`config.mk`:
```
export PLATFORM = ihp-sg13g2
export DESIGN_NAME = cdb_arbiter
export DESIGN_NICKNAME = d
export VERILOG_FILES = /design/src/rtl/cdb_arbiter.sv
export SDC_FILE = /design/constraint.sdc
export NUM_CORES = 1
export LEC_CHECK = 0
export BUFFER_PORTS_ARGS = -buffer_cell sg13g2_buf_2
export CAP_MARGIN = 20
export CORE_AREA = 24 24 252 255
export DETAILED_ROUTE_END_ITERATION = 8
export DIE_AREA = 0 0 276 279
export GPL_ROUTABILITY_DRIVEN = 0
export PLACE_DENSITY = 0.65
export SKIP_CTS_REPAIR_TIMING = 1
export SLEW_MARGIN = 20
export SYNTH_ARGS = -nofsm -noshare
export SYNTH_HDL_FRONTEND = slang
export SYNTH_SLANG_ARGS = --single-unit
```
`constraint.sdc`:
```
create_clock -name clk -period 1.89 [get_ports clk]
set_input_delay 0.0945 -clock clk [delete_from_list [all_inputs] [get_ports clk]]
set_output_delay 0.0945 -clock clk [all_outputs]
set_load 0.05 [all_outputs]
```
`src/rtl/cdb_arbiter.sv`:
```
// Common data bus arbiter: grants one of NUM_SRC producers per cycle and registers its packet onto the bus.
// Define CDB_AGE_BOOST_EN to add per-port age counters that force a grant after MAX_WAIT waiting cycles.
module cdb_arbiter #(
  parameter int NUM_SRC  = 5,
  parameter int DATA_W   = 133,
  parameter int RR_EN    = 1,
  parameter int SRC_W    = 3,
  parameter int MAX_WAIT = 15
) (
  input  logic                      clk,
  input  logic                      rst_n,
  input  logic [NUM_SRC-1:0]        req,
  input  logic [NUM_SRC*DATA_W-1:0] din,
  input  logic                      flush,
  output logic [NUM_SRC-1:0]        gnt,
  output logic [DATA_W-1:0]         dout,
  output logic                      dout_valid,
  output logic [SRC_W-1:0]          dout_src
);

  localparam int IDX_W = (NUM_SRC > 2) ? $clog2(NUM_SRC) : 1;

  if ((2 ** SRC_W) < NUM_SRC || NUM_SRC < 2 || MAX_WAIT < 1) begin : g_param_check
    $error("cdb_arbiter: SRC_W too narrow for NUM_SRC, or NUM_SRC/MAX_WAIT out of range");
  end

  logic [IDX_W-1:0] ptr;
  logic [IDX_W-1:0] win_idx;
  logic             win_any;
  logic             grant_fire;

`ifdef CDB_AGE_BOOST_EN
  localparam int AGE_W = (MAX_WAIT > 1) ? $clog2(MAX_WAIT + 1) : 1;
  localparam logic [AGE_W-1:0] AGE_MAX = AGE_W'(MAX_WAIT);

  logic [AGE_W-1:0]   age [NUM_SRC];
  logic [NUM_SRC-1:0] boosted;

  always_comb begin
    boosted = '0;
    for (int i = 0; i < NUM_SRC; i++) begin
      boosted[i] = req[i] && (age[i] == AGE_MAX);
    end
  end
`endif

  // Rotating search from ptr in RR mode; plain ascending search in fixed mode.
  always_comb begin
    int idx;
    idx     = 0;
    win_any = 1'b0;
    win_idx = '0;
    for (int k = 0; k < NUM_SRC; k++) begin
      idx = (RR_EN != 0) ? ((int'(ptr) + k) % NUM_SRC) : k;
      if (!win_any && req[idx]) begin
        win_any = 1'b1;
        win_idx = IDX_W'(idx);
      end
    end
`ifdef CDB_AGE_BOOST_EN
    if (|boosted) begin
      win_any = 1'b1;
      for (int k = NUM_SRC - 1; k >= 0; k--) begin
        if (boosted[k]) win_idx = IDX_W'(k);
      end
    end
`endif
  end

  assign grant_fire = win_any && !flush && rst_n;
  assign gnt        = grant_fire ? (NUM_SRC'(1) << win_idx) : '0;

  always_ff @(posedge clk or negedge rst_n) begin
    if (!rst_n) begin
      dout       <= '0;
      dout_valid <= 1'b0;
      dout_src   <= '0;
      ptr        <= '0;
    end else begin
      if (grant_fire) begin
        dout       <= din[int'(win_idx) * DATA_W +: DATA_W];
        dout_valid <= 1'b1;
        dout_src   <= SRC_W'(win_idx);
      end else begin
        dout       <= '0;
        dout_valid <= 1'b0;
        dout_src   <= '0;
      end
      if (RR_EN != 0 && grant_fire) begin
        ptr <= (win_idx == IDX_W'(NUM_SRC - 1)) ? '0 : win_idx + IDX_W'(1);
      end
    end
  end

`ifdef CDB_AGE_BOOST_EN
  // Counters hold their value across a flush so waiting ports keep their accumulated age.
  always_ff @(posedge clk or negedge rst_n) begin
    if (!rst_n) begin
      for (int i = 0; i < NUM_SRC; i++) age[i] <= '0;
    end else if (!flush) begin
      for (int i = 0; i < NUM_SRC; i++) begin
        if (!req[i] || gnt[i]) begin
          age[i] <= '0;
        end else if (age[i] != AGE_MAX) begin
          age[i] <= age[i] + AGE_W'(1);
        end
      end
    end
  end
`endif

endmodule

```
==> results of run 1 <==
[kinds of logic after synthesis]
logic type / after synthesis / synth area share (%)
multiplexers: 141 / 15.9
AO/OA/AOI/OAI: 442 / 27.9
AND/OR/NAND/NOR: 78 / 4.60
flip-flops: 140 / 42.2
buffers and inverters: 114 / 9.33
XOR/XNOR: 1 / 0.0893
[sequential cells by signal (all words and copies together), names as in the netlist]
name / cells
dout_src: 3
ptr: 3
dout_valid: 1
dout: 133
[metrics by stage]
step | area, sq um | util [%] | power (mW) | hold slack, ns
after floorplan | 16300 | - | 15.0 | 0.192
after global placement | 25300 | 48.9 | 19.9 | 0.288
after CTS | 26900 | 52.0 | 23.7 | -0.118
after detailed placement | 25300 | 49.0 | 20.0 | 0.290
after global routing | 35600 | 68.9 | 28.8 | -0.0196
final | 35600 | 68.9 | 28.0 | 0.0122
[final cells by class]
type	instances	area, sq um	share of cell area, %
clock buffers	49	1500	4.22
clock inverters	12	65.3	0.183
inverters	7	47.2	0.132
multi-input cells	662	7930	22.3
flip-flops and latches	140	6860	19.3
repair buffers	1535	19200	53.9
[critical path, delay by kind of cell, from the launching register on]
| kind | cells | cell delay [ns] |
|---|---|---|
| AO/OA/AOI/OAI | 4 | 0.58 |
| flip-flops | 1 | 0.24 |
| buffers and inverters | 8 | 0.70 |
| AND/OR/NAND/NOR | 3 | 0.34 |
| multiplexers | 2 | 0.32 |
[placed cells by master, fill, tap and decap left out, types with 2 or more instances in the layout]
cell,synthesis,routed
and2_1,8,5
nand2_1,9,8
mux2_1,140,139
nand3_1,5,5
nor2b_2,3,4
a221oi_1,7,7
buf_16,2,60
nor3_1,3,3
nor3_2,3,3
nor2_1,14,9
inv_1,4,16
dlygate4sd3_1,0,394
buf_1,24,144
a21oi_1,8,7
a21o_1,4,4
buf_2,38,863
o21ai_1,152,152
or2_1,5,5
buf_8,26,100
nand3b_1,2,2
buf_4,17,23
dfrbpq_1,140,137
nand2b_2,2,2
or3_1,3,3
and2_2,0,3
nor2b_1,5,4
a22oi_1,271,271
nand4_1,2,2
nand2b_1,8,8
inv_2,2,2
dfrbpq_2,0,3
nand2_2,2,3
nor2_2,1,6
[path summary, 6_finish.rpt]
kind	slack [ns]	endpoint	startpoint
min	0.01	dout[131]$_DFF_PN0_	din[131]
max reg2reg	-0.45	dout[102]$_DFF_PN0_	ptr[1]$_DFFE_PN0P_
max	-0.45	dout[102]$_DFF_PN0_	ptr[1]$_DFFE_PN0P_
min reg2reg	0.47	ptr[1]$_DFFE_PN0P_	ptr[1]$_DFFE_PN0P_
max in group asynchronous	0.51	dout[74]$_DFF_PN0_	rst_n
min in group asynchronous	0.33	dout[30]$_DFF_PN0_	rst_n
[metal layers]
metal | wire (microns) | share of wire [%] | track usage [%] | vias to the layer above
Metal1 | - | - | - | 6682
Metal2 | 51500 | 47 | 31.6 | 7935
Metal3 | 43900 | 40 | 22.0 | 1727
Metal4 | 14100 | 13 | 0.298 | 73
Metal5 | 465 | 0.42 | 0 | -
[report_power, final]
group / switching (mW) / internal (mW) / total [mW]
clock: 1.24 / 2.53 / 3.77
sequential: 0.399 / 6.03 / 6.43
combinational: 9.24 / 8.54 / 17.8
total: 10.9 / 17.1 / 28.0
==> flow_summary.toml, run 1 <==
[timing]
final-setup-viol-count = 140
drv_fanout = 1
fmax_ghz = 0.427
drv_slew = 0
period_share_pct = 124
relSlewSlack_pct = 88.4
finalHoldViolCount = 0
fin_skew_ns = 0.0103
worst_slew_pin_slew_ns = 0.291
fin_crit_ns = 2.34
tns_ns = -44.49
layout_setup_ws_ns = -0.453
rsz0062_at_grt = "true"

[floorplan]
die-area_sq_um = 77000
start_util_pct = 31.5
die_w_microns = 276
num_rows = 60
fp.dieH_microns = 279
fp.coreArea_sq_um = 51700
tapCellCount = 0
pin_count = 815

[clock_network]
clk_latency_ns = 0.37
cts-root-buf = "buf_8"
path_clk_slew_ns = 0.03
cts_tree = "built"
cts_max_level = 5
clock_sinks = 140
cts-buffers-inserted = 49
cts_buffer_depth = 3

[synthesis]
synth_area_sq_um = 16300
synth_common_cells = "a22oi_1, o21ai_1, dfrbpq_1, mux2_1, buf_2"
syn-mean-instance-area_sq_um = 17.8
ys_dominant_reg_cell = "dfrbpq_1"
yosysTopAreaCellShare_pct = 42.2
syn_inst = 916
synth_warnings = 1
synth_top_cells_by_area = "dfrbpq_1, a22oi_1, mux2_1, o21ai_1, buf_8"
synth_cell_type_count = 36
seq_area_frac_synth_pct = 42.2
synthMostInstantiatedCell = "a22oi_1"
yosys_register_bits = 140
synth_largest_area_cell = "dfrbpq_1"
synth_nets = 1589

[global_route]
antenna_found_initial = 0
grt_max_degree = 17
grt_overflow = 0
first_global_vias = 12600
grt_usage_pct = 13.2
grt_pass1_wl_microns = 110000

[power]
p_per_area_nw_per_um2 = 785
ir_worst_vdd_uv = 16800
power.leakage_nw = 1520

[detailed_routing]
totalWireLength_microns = 110000
via_per_inst = 6.83
drt_iter0_markers = 2141
drc = 0
ant_nets = 0
dr_total_vias = 16400
wl_per_cell_microns = 45.7
drtPass1Iterations = 5

[finish]
syn2layout_area_growth_pct = 119
final_cells = 2405
fin_nets = 3068
layout-drive-gt1-share_pct = 44.7
diodes = 0
n_fill_cell = 2015

[setup_path]
crit_required_ns = 2.10
r2r_cells = 17
critPathSlowestCell = "dfrbpq_2"
cpMostUsedCell = "buf_16"
end_kind = "flop"
cp-start-kind = "flop"
path_cells = "buf_8, mux2_1, a22oi_1, o21ai_1, buf_2, buf_1, nand3_1, nand4_1, and2_2, buf_16, buf_16, buf_16, buf_16, buf_16, mux2_1, a22oi_1, o21ai_1"
worst-path-max-fanout = 8
arrival_ns = 2.55
slowest_delay_ns = 0.24
crit_type = "reg2reg"

[place]
placed_cells = 1902
dp_slack_ns = -0.761
hpwl_microns = 72400
port-buffer-count = 814

[min_path]
hold_depth = 4
hold_class = "in2reg"

[job]
drv_cap = 0

[status]
violations = "fanout limit, setup timing"
status = "finished, violations left"
Power figures use the tool's default switching activity.
==> run 2: changes to the inputs <==
Settings changed: CORE_AREA 24 24 252 255 to default, CORE_MARGIN from default to 24, CORE_UTILIZATION from default to 25, DIE_AREA 0 0 276 279 to default, PLACE_DENSITY 0.65 to 0.53, TNS_END_PERCENT from default to 30.
==> run 2 against run 1 <==
Against the previous run: via count fell by 9.3%; the flow still finishes with violations (fanout limit, setup timing); hold slack gained 0.022 ns; global-route usage shrank 1.4 points; first-iteration DRC count is 28% lower; critical path depth decreased by 4; die area increased by 19%; clock-buffer cell count unchanged; largest cell class unchanged; sequential cell count did not move; critical path type is now reg2out; routed wire length is 7.8% lower.
==> flow_summary.toml, run 2 (synthesis results as in run 1) <==
[status]
status = "finished, violations left"
violations = "fanout limit, setup timing"

[place]
placed_cells = 1915
placed_area_sq_um = 25300
port-buffer-count = 814
hpwl_microns = 77100

[power]
ir_worst_vdd_uv = 14300
p_int_mw = 16.5
power.leakage_nw = 2230
p_per_area_nw_per_um2 = 762
p_switching_mw = 10.2
p_clk_share_pct = 14.0
power.share.switching_pct = 38.2
comb_power_share_pct = 62.2
seqPwrFrac_pct = 23.8

[timing]
rsz0062_at_grt = "true"
final-setup-viol-count = 140
fmax_ghz = 0.440
worst_slew_pin_slew_ns = 0.248
fin_skew_ns = 0.00971
finalHoldViolCount = 0
drv_fanout = 1
period_share_pct = 120
relSlewSlack_pct = 90.1
drv_slew = 0
fin_crit_ns = 2.28
tns_ns = -32.87
layout_setup_ws_ns = -0.385

[setup_path]
arrival_ns = 2.18
r2r_start = "ptr[1]$_DFFE_PN0P_"
cp-startpoint = "ptr[1]$_DFFE_PN0P_"
r2r_cells = 16
crit_type = "reg2out"
cp_num_cells = 13
crit_required_ns = 1.80
slowest_delay_ns = 0.22
critPathSlowestCell = "dfrbpq_2"
cp-start-kind = "flop"
end_kind = "primary output"
worst-path-max-fanout = 7
ff2ff_setup_slack_ns = -0.34
path_buf_inv = 5
critPathTopFamily = "buffers and inverters"
setup.worst_path.end = "gnt[0]"
path_cells = "buf_1, and2_1, mux2_1, a21o_1, and2_2, mux2_1, or3_1, a221oi_1, buf_2, buf_2, buf_8, and2_1, buf_8"
r2r-end = "dout[4]$_DFF_PN0_"

[finish]
syn2layout_area_growth_pct = 115
layout-drive-gt1-share_pct = 44.4
stdcell_area_sq_um = 34900
final_cell_mix = "buf_2, dlygate4sd3_1, a22oi_1"
n_fill_cell = 3290
diodes = 0
fin_util_pct = 54.9
regMostFlops = "dout"
final_common_cell = "buf_2"
fin_nets = 3065
final_cells = 2402
largestRegisters = "dout x133, dout_src x3, ptr x3"
largest_register_ffs = 133

[global_route]
grt_use_metal4_pct = 0.147
antenna_found_initial = 0
grt_max_degree = 17
use_metal2_pct = 29.5
grt_overflow = 0
grt_usage_pct = 11.8
grt-busiest-layer = "Metal2"
metal3_usage_pct = 18.8
grt_pass1_wl_microns = 116000
first_global_vias = 12400

[clock_network]
clk_latency_ns = 0.38
cts_tree = "built"
cts_max_level = 5
path_clk_slew_ns = 0.03
cts-root-buf = "buf_8"
cts-buffers-inserted = 49
cts_buffer_depth = 3
clock_sinks = 140

[detailed_routing]
via_per_inst = 6.20
ant_nets = 0
totalWireLength_microns = 101000
dr_total_vias = 14900
drt_iter0_markers = 1532
drc = 0
wl_per_cell_microns = 42.2
drtPass1Iterations = 5

[floorplan]
tapCellCount = 0
pin_count = 815
start_util_pct = 25.6
num_rows = 66
die_w_microns = 303
die-area_sq_um = 91900
fp.coreArea_sq_um = 63600
fp.dieH_microns = 303

[job]
drv_cap = 0

[min_path]
hold_class = "in2reg"
## run 2: cell count changes in the layout (fill, tap and decap cells not counted), moves of 2 or more
| cell | change |
|---|---|
| buf_2 | +6 |
| buf_4 | +5 |
| buf_16 | -19 |
| buf_1 | +4 |
| dlygate4sd3_1 | +2 |
## run 2: metal layers
layer | wire, microns | vias to the layer above
Metal5 | 184 | -
Metal4 | 6970 | 26
Metal3 | 41600 | 958
Metal2 | 52600 | 7246
Metal1 | - | 6660
## run 2: layout make-up
| type | instances | area, sq um | share of cell area (%) |
|---|---|---|---|
| timing repair buffer | 1532 | 18500 | 53.0 |
| inverter | 7 | 49.0 | 0.140 |
| multi-input combinational | 662 | 7930 | 22.7 |
| clock inverter | 12 | 65.3 | 0.187 |
| sequential | 140 | 6860 | 19.6 |
| clock buffer | 49 | 1500 | 4.31 |
## run 2: through the flow
stage	total power, mW	hold WS (ns)	setup slack (ns)
2_1_floorplan	15.0	0.192	-0.00207
3_3_place_gp	20.1	0.288	-0.405
3_5_place_dp	20.2	0.292	-0.399
4_1_cts	23.9	-0.132	-0.787
5_1_grt	27.7	0.00669	-0.557
6_report	26.6	0.0346	-0.385
## run 2: worst min path at each step
stage | start | endpoint | slack (ns) | cells after the start
2_1_floorplan | rst_n | dout[0]$_DFF_PN0_ | 0.19 | 0
3_3_place_gp | din[247] | dout[114]$_DFF_PN0_ | 0.29 | 3
3_5_place_dp | din[156] | dout[23]$_DFF_PN0_ | 0.29 | 3
4_1_cts | din[247] | dout[114]$_DFF_PN0_ | -0.13 | 3
5_1_grt | din[508] | dout[109]$_DFF_PN0_ | 0.007 | 3
6_report | din[508] | dout[109]$_DFF_PN0_ | 0.03 | 3
## run 2: worst register-to-register path: cells and delay by family (launching register included)
kind                   cells  stage delay (ns)
AOI/OAI and AO/OA          4             0.52
buffers and inverters      6             0.68
muxes                      2             0.27
and+or+nand+nor            4             0.41
DFF                        1             0.22
## run 2: power by group through the flow
stage,registers [mW],logic [mW],clock network [mW]
floorplan,8.54,6.44,0
global placement,6.35,13.8,0
detailed placement,6.36,13.8,0
CTS,6.34,13.8,3.76
global route,6.42,17.4,3.93
finish,6.35,16.6,3.72
==> run 3: changes to the inputs <==
Settings changed: CAP_MARGIN 20 to default, SETUP_SLACK_MARGIN from default to 0.4.
==> run 3 against run 2 <==
Against the previous run: the flow still finishes with violations (fanout limit, setup timing); via count is 0.15% lower; routed wire length is 0.22% higher; sequential power hardly changed; cell count is 0.62% lower; critical path type is now reg2reg; critical endpoint is now dout[32]$_DFF_PN0_; largest power group unchanged; highest routed layer unchanged.
==> flow_summary.toml, run 3 (synthesis results as in run 1) <==
[status]
status = "finished, violations left"
violations = "fanout limit, setup timing"

[detailed_routing]
drtPass1Iterations = 4
via_per_inst = 6.23
totalWireLength_microns = 102000
metal2_length_microns = 50700
drt_iter0_markers = 1644
route.metal3.wl_microns = 43500
drc = 0
dr_total_vias = 14900
ant_nets = 0
wl_per_cell_microns = 42.5
metal4_length_microns = 7270

[timing]
drv_fanout = 1
rsz0062_at_grt = "true"
tns_ns = -64.28
worst_slew_pin_slew_ns = 0.263
fmax_ghz = 0.410
finalHoldViolCount = 0
fin_crit_ns = 2.44
final-setup-viol-count = 142
relSlewSlack_pct = 89.5
period_share_pct = 129
fin_skew_ns = 0.00384
layout_setup_ws_ns = -0.551
drv_slew = 0

[setup_path]
path_cells = "buf_2, nor2b_1, o21ai_1, a21o_1, and2_2, mux2_1, or3_1, a221oi_1, buf_2, buf_1, buf_1, buf_1, buf_1, nor2_2, buf_8, buf_4, buf_8, buf_8, a22oi_1, o21ai_1"
cpMostUsedCell = "buf_1"
ff2ff_setup_slack_ns = -0.55
crit_type = "reg2reg"
slowest_delay_ns = 0.22
r2r_start = "ptr[0]$_DFFE_PN0P_"
critPathTopFamily = "buffers and inverters"
r2r-end = "dout[32]$_DFF_PN0_"
arrival_ns = 2.68
path_buf_inv = 10
worst-path-max-fanout = 8
cp-start-kind = "flop"
end_kind = "flop"
r2r_cells = 20
crit_required_ns = 2.13
critPathSlowestCell = "dfrbpq_2"

[power]
p_per_area_nw_per_um2 = 751
ir_worst_vdd_uv = 16100
power.leakage_nw = 2250

[floorplan]
die_w_microns = 303
fp.dieH_microns = 303
start_util_pct = 25.6
tapCellCount = 0
pin_count = 815
num_rows = 66
die-area_sq_um = 91900
fp.coreArea_sq_um = 63600

[min_path]
whs_endpoint = "dout[84]$_DFF_PN0_"
hp-start = "din[217]"
hold_depth = 3
hold_class = "in2reg"

[global_route]
grt_overflow = 0
antenna_found_initial = 0
grt_usage_pct = 12.0
grt_max_degree = 17
first_global_vias = 12900
grt_pass1_wl_microns = 118000

[finish]
final_common_cell = "buf_2"
diodes = 0
fin_util_pct = 53.1
fin_nets = 3050
regMostFlops = "dout"
largestRegisters = "dout x133, dout_src x3, ptr x3"
largest_register_ffs = 133
final_cell_mix = "buf_2, dlygate4sd3_1, a22oi_1"
final_cells = 2387
n_fill_cell = 3451
layout-drive-gt1-share_pct = 43.3
syn2layout_area_growth_pct = 107

[clock_network]
cts_tree = "built"
cts-root-buf = "buf_8"
cts_max_level = 5
clk_latency_ns = 0.37
clock_sinks = 140
cts_buffer_depth = 3
cts-buffers-inserted = 49
path_clk_slew_ns = 0.03

[job]
drv_cap = 0

[place]
hpwl_microns = 78700
placed_cells = 1932
port-buffer-count = 814
==> run 3: cell count changes in the layout (fill, tap and decap cells not counted), moves of 8 or more <==
cell,change
buf_1,+31
buf_16,-18
buf_4,+8
buf_8,-15
dlygate4sd3_1,-19
==> run 3: cell type report <==
| cell class | count | area, sq um | area share, % |
|---|---|---|---|
| flip-flops and latches | 140 | 6860 | 20.3 |
| inverters | 7 | 47.2 | 0.140 |
| repair buffers | 1517 | 17400 | 51.4 |
| clock inverters | 12 | 65.3 | 0.193 |
| multi-input cells | 662 | 7910 | 23.4 |
| clock buffers | 49 | 1500 | 4.46 |
==> run 3: worst max-delay path by stage <==
stage	from	end	cells past startpoint
6_report	ptr[0]$_DFFE_PN0P_	dout[32]$_DFF_PN0_	20
5_1_grt	ptr[0]$_DFFE_PN0P_	dout[30]$_DFF_PN0_	20
4_1_cts	ptr[0]$_DFFE_PN0P_	gnt[1]	15
3_5_place_dp	ptr[1]$_DFFE_PN0P_	dout[64]$_DFF_PN0_	17
3_3_place_gp	ptr[1]$_DFFE_PN0P_	dout[7]$_DFF_PN0_	12
2_1_floorplan	ptr[0]$_DFFE_PN0P_	dout[100]$_DFF_PN0_	15
==> run 3: metal layers <==
| metal | share of wire [%] | GRT usage [%] |
|---|---|---|
| Metal2 | 50 | 28.4 |
| Metal4 | 7.2 | 0.239 |
| Metal3 | 43 | 20.2 |
| Metal5 | 0.071 | 0 |
==> run 3: per-stage QoR <==
step           worst slack (ns)  area (sq um)  hold WS [ns]  total power [mW]
6_report                 -0.551         33800       0.00699              25.3
5_1_grt                  -0.678         33800     0.0000162              26.4
4_1_cts                  -0.759         27100        -0.125              24.2
3_5_place_dp             -0.623         25500         0.290              20.5
3_3_place_gp             -0.389         25500         0.287              20.5
2_1_floorplan            0.0184         16300         0.192              15.0
==> run 3: tightest hold or removal path: stages <==
cell     delay, ns
buf_2         0.06
a22oi_1       0.09
o21ai_1       0.07
==> run 3: power by group <==
group | internal [mW] | total, mW | switching [mW]
Clock | 2.53 | 3.68 | 1.15
Sequential | 6.03 | 6.34 | 0.314
Combinational | 6.80 | 15.3 | 8.52
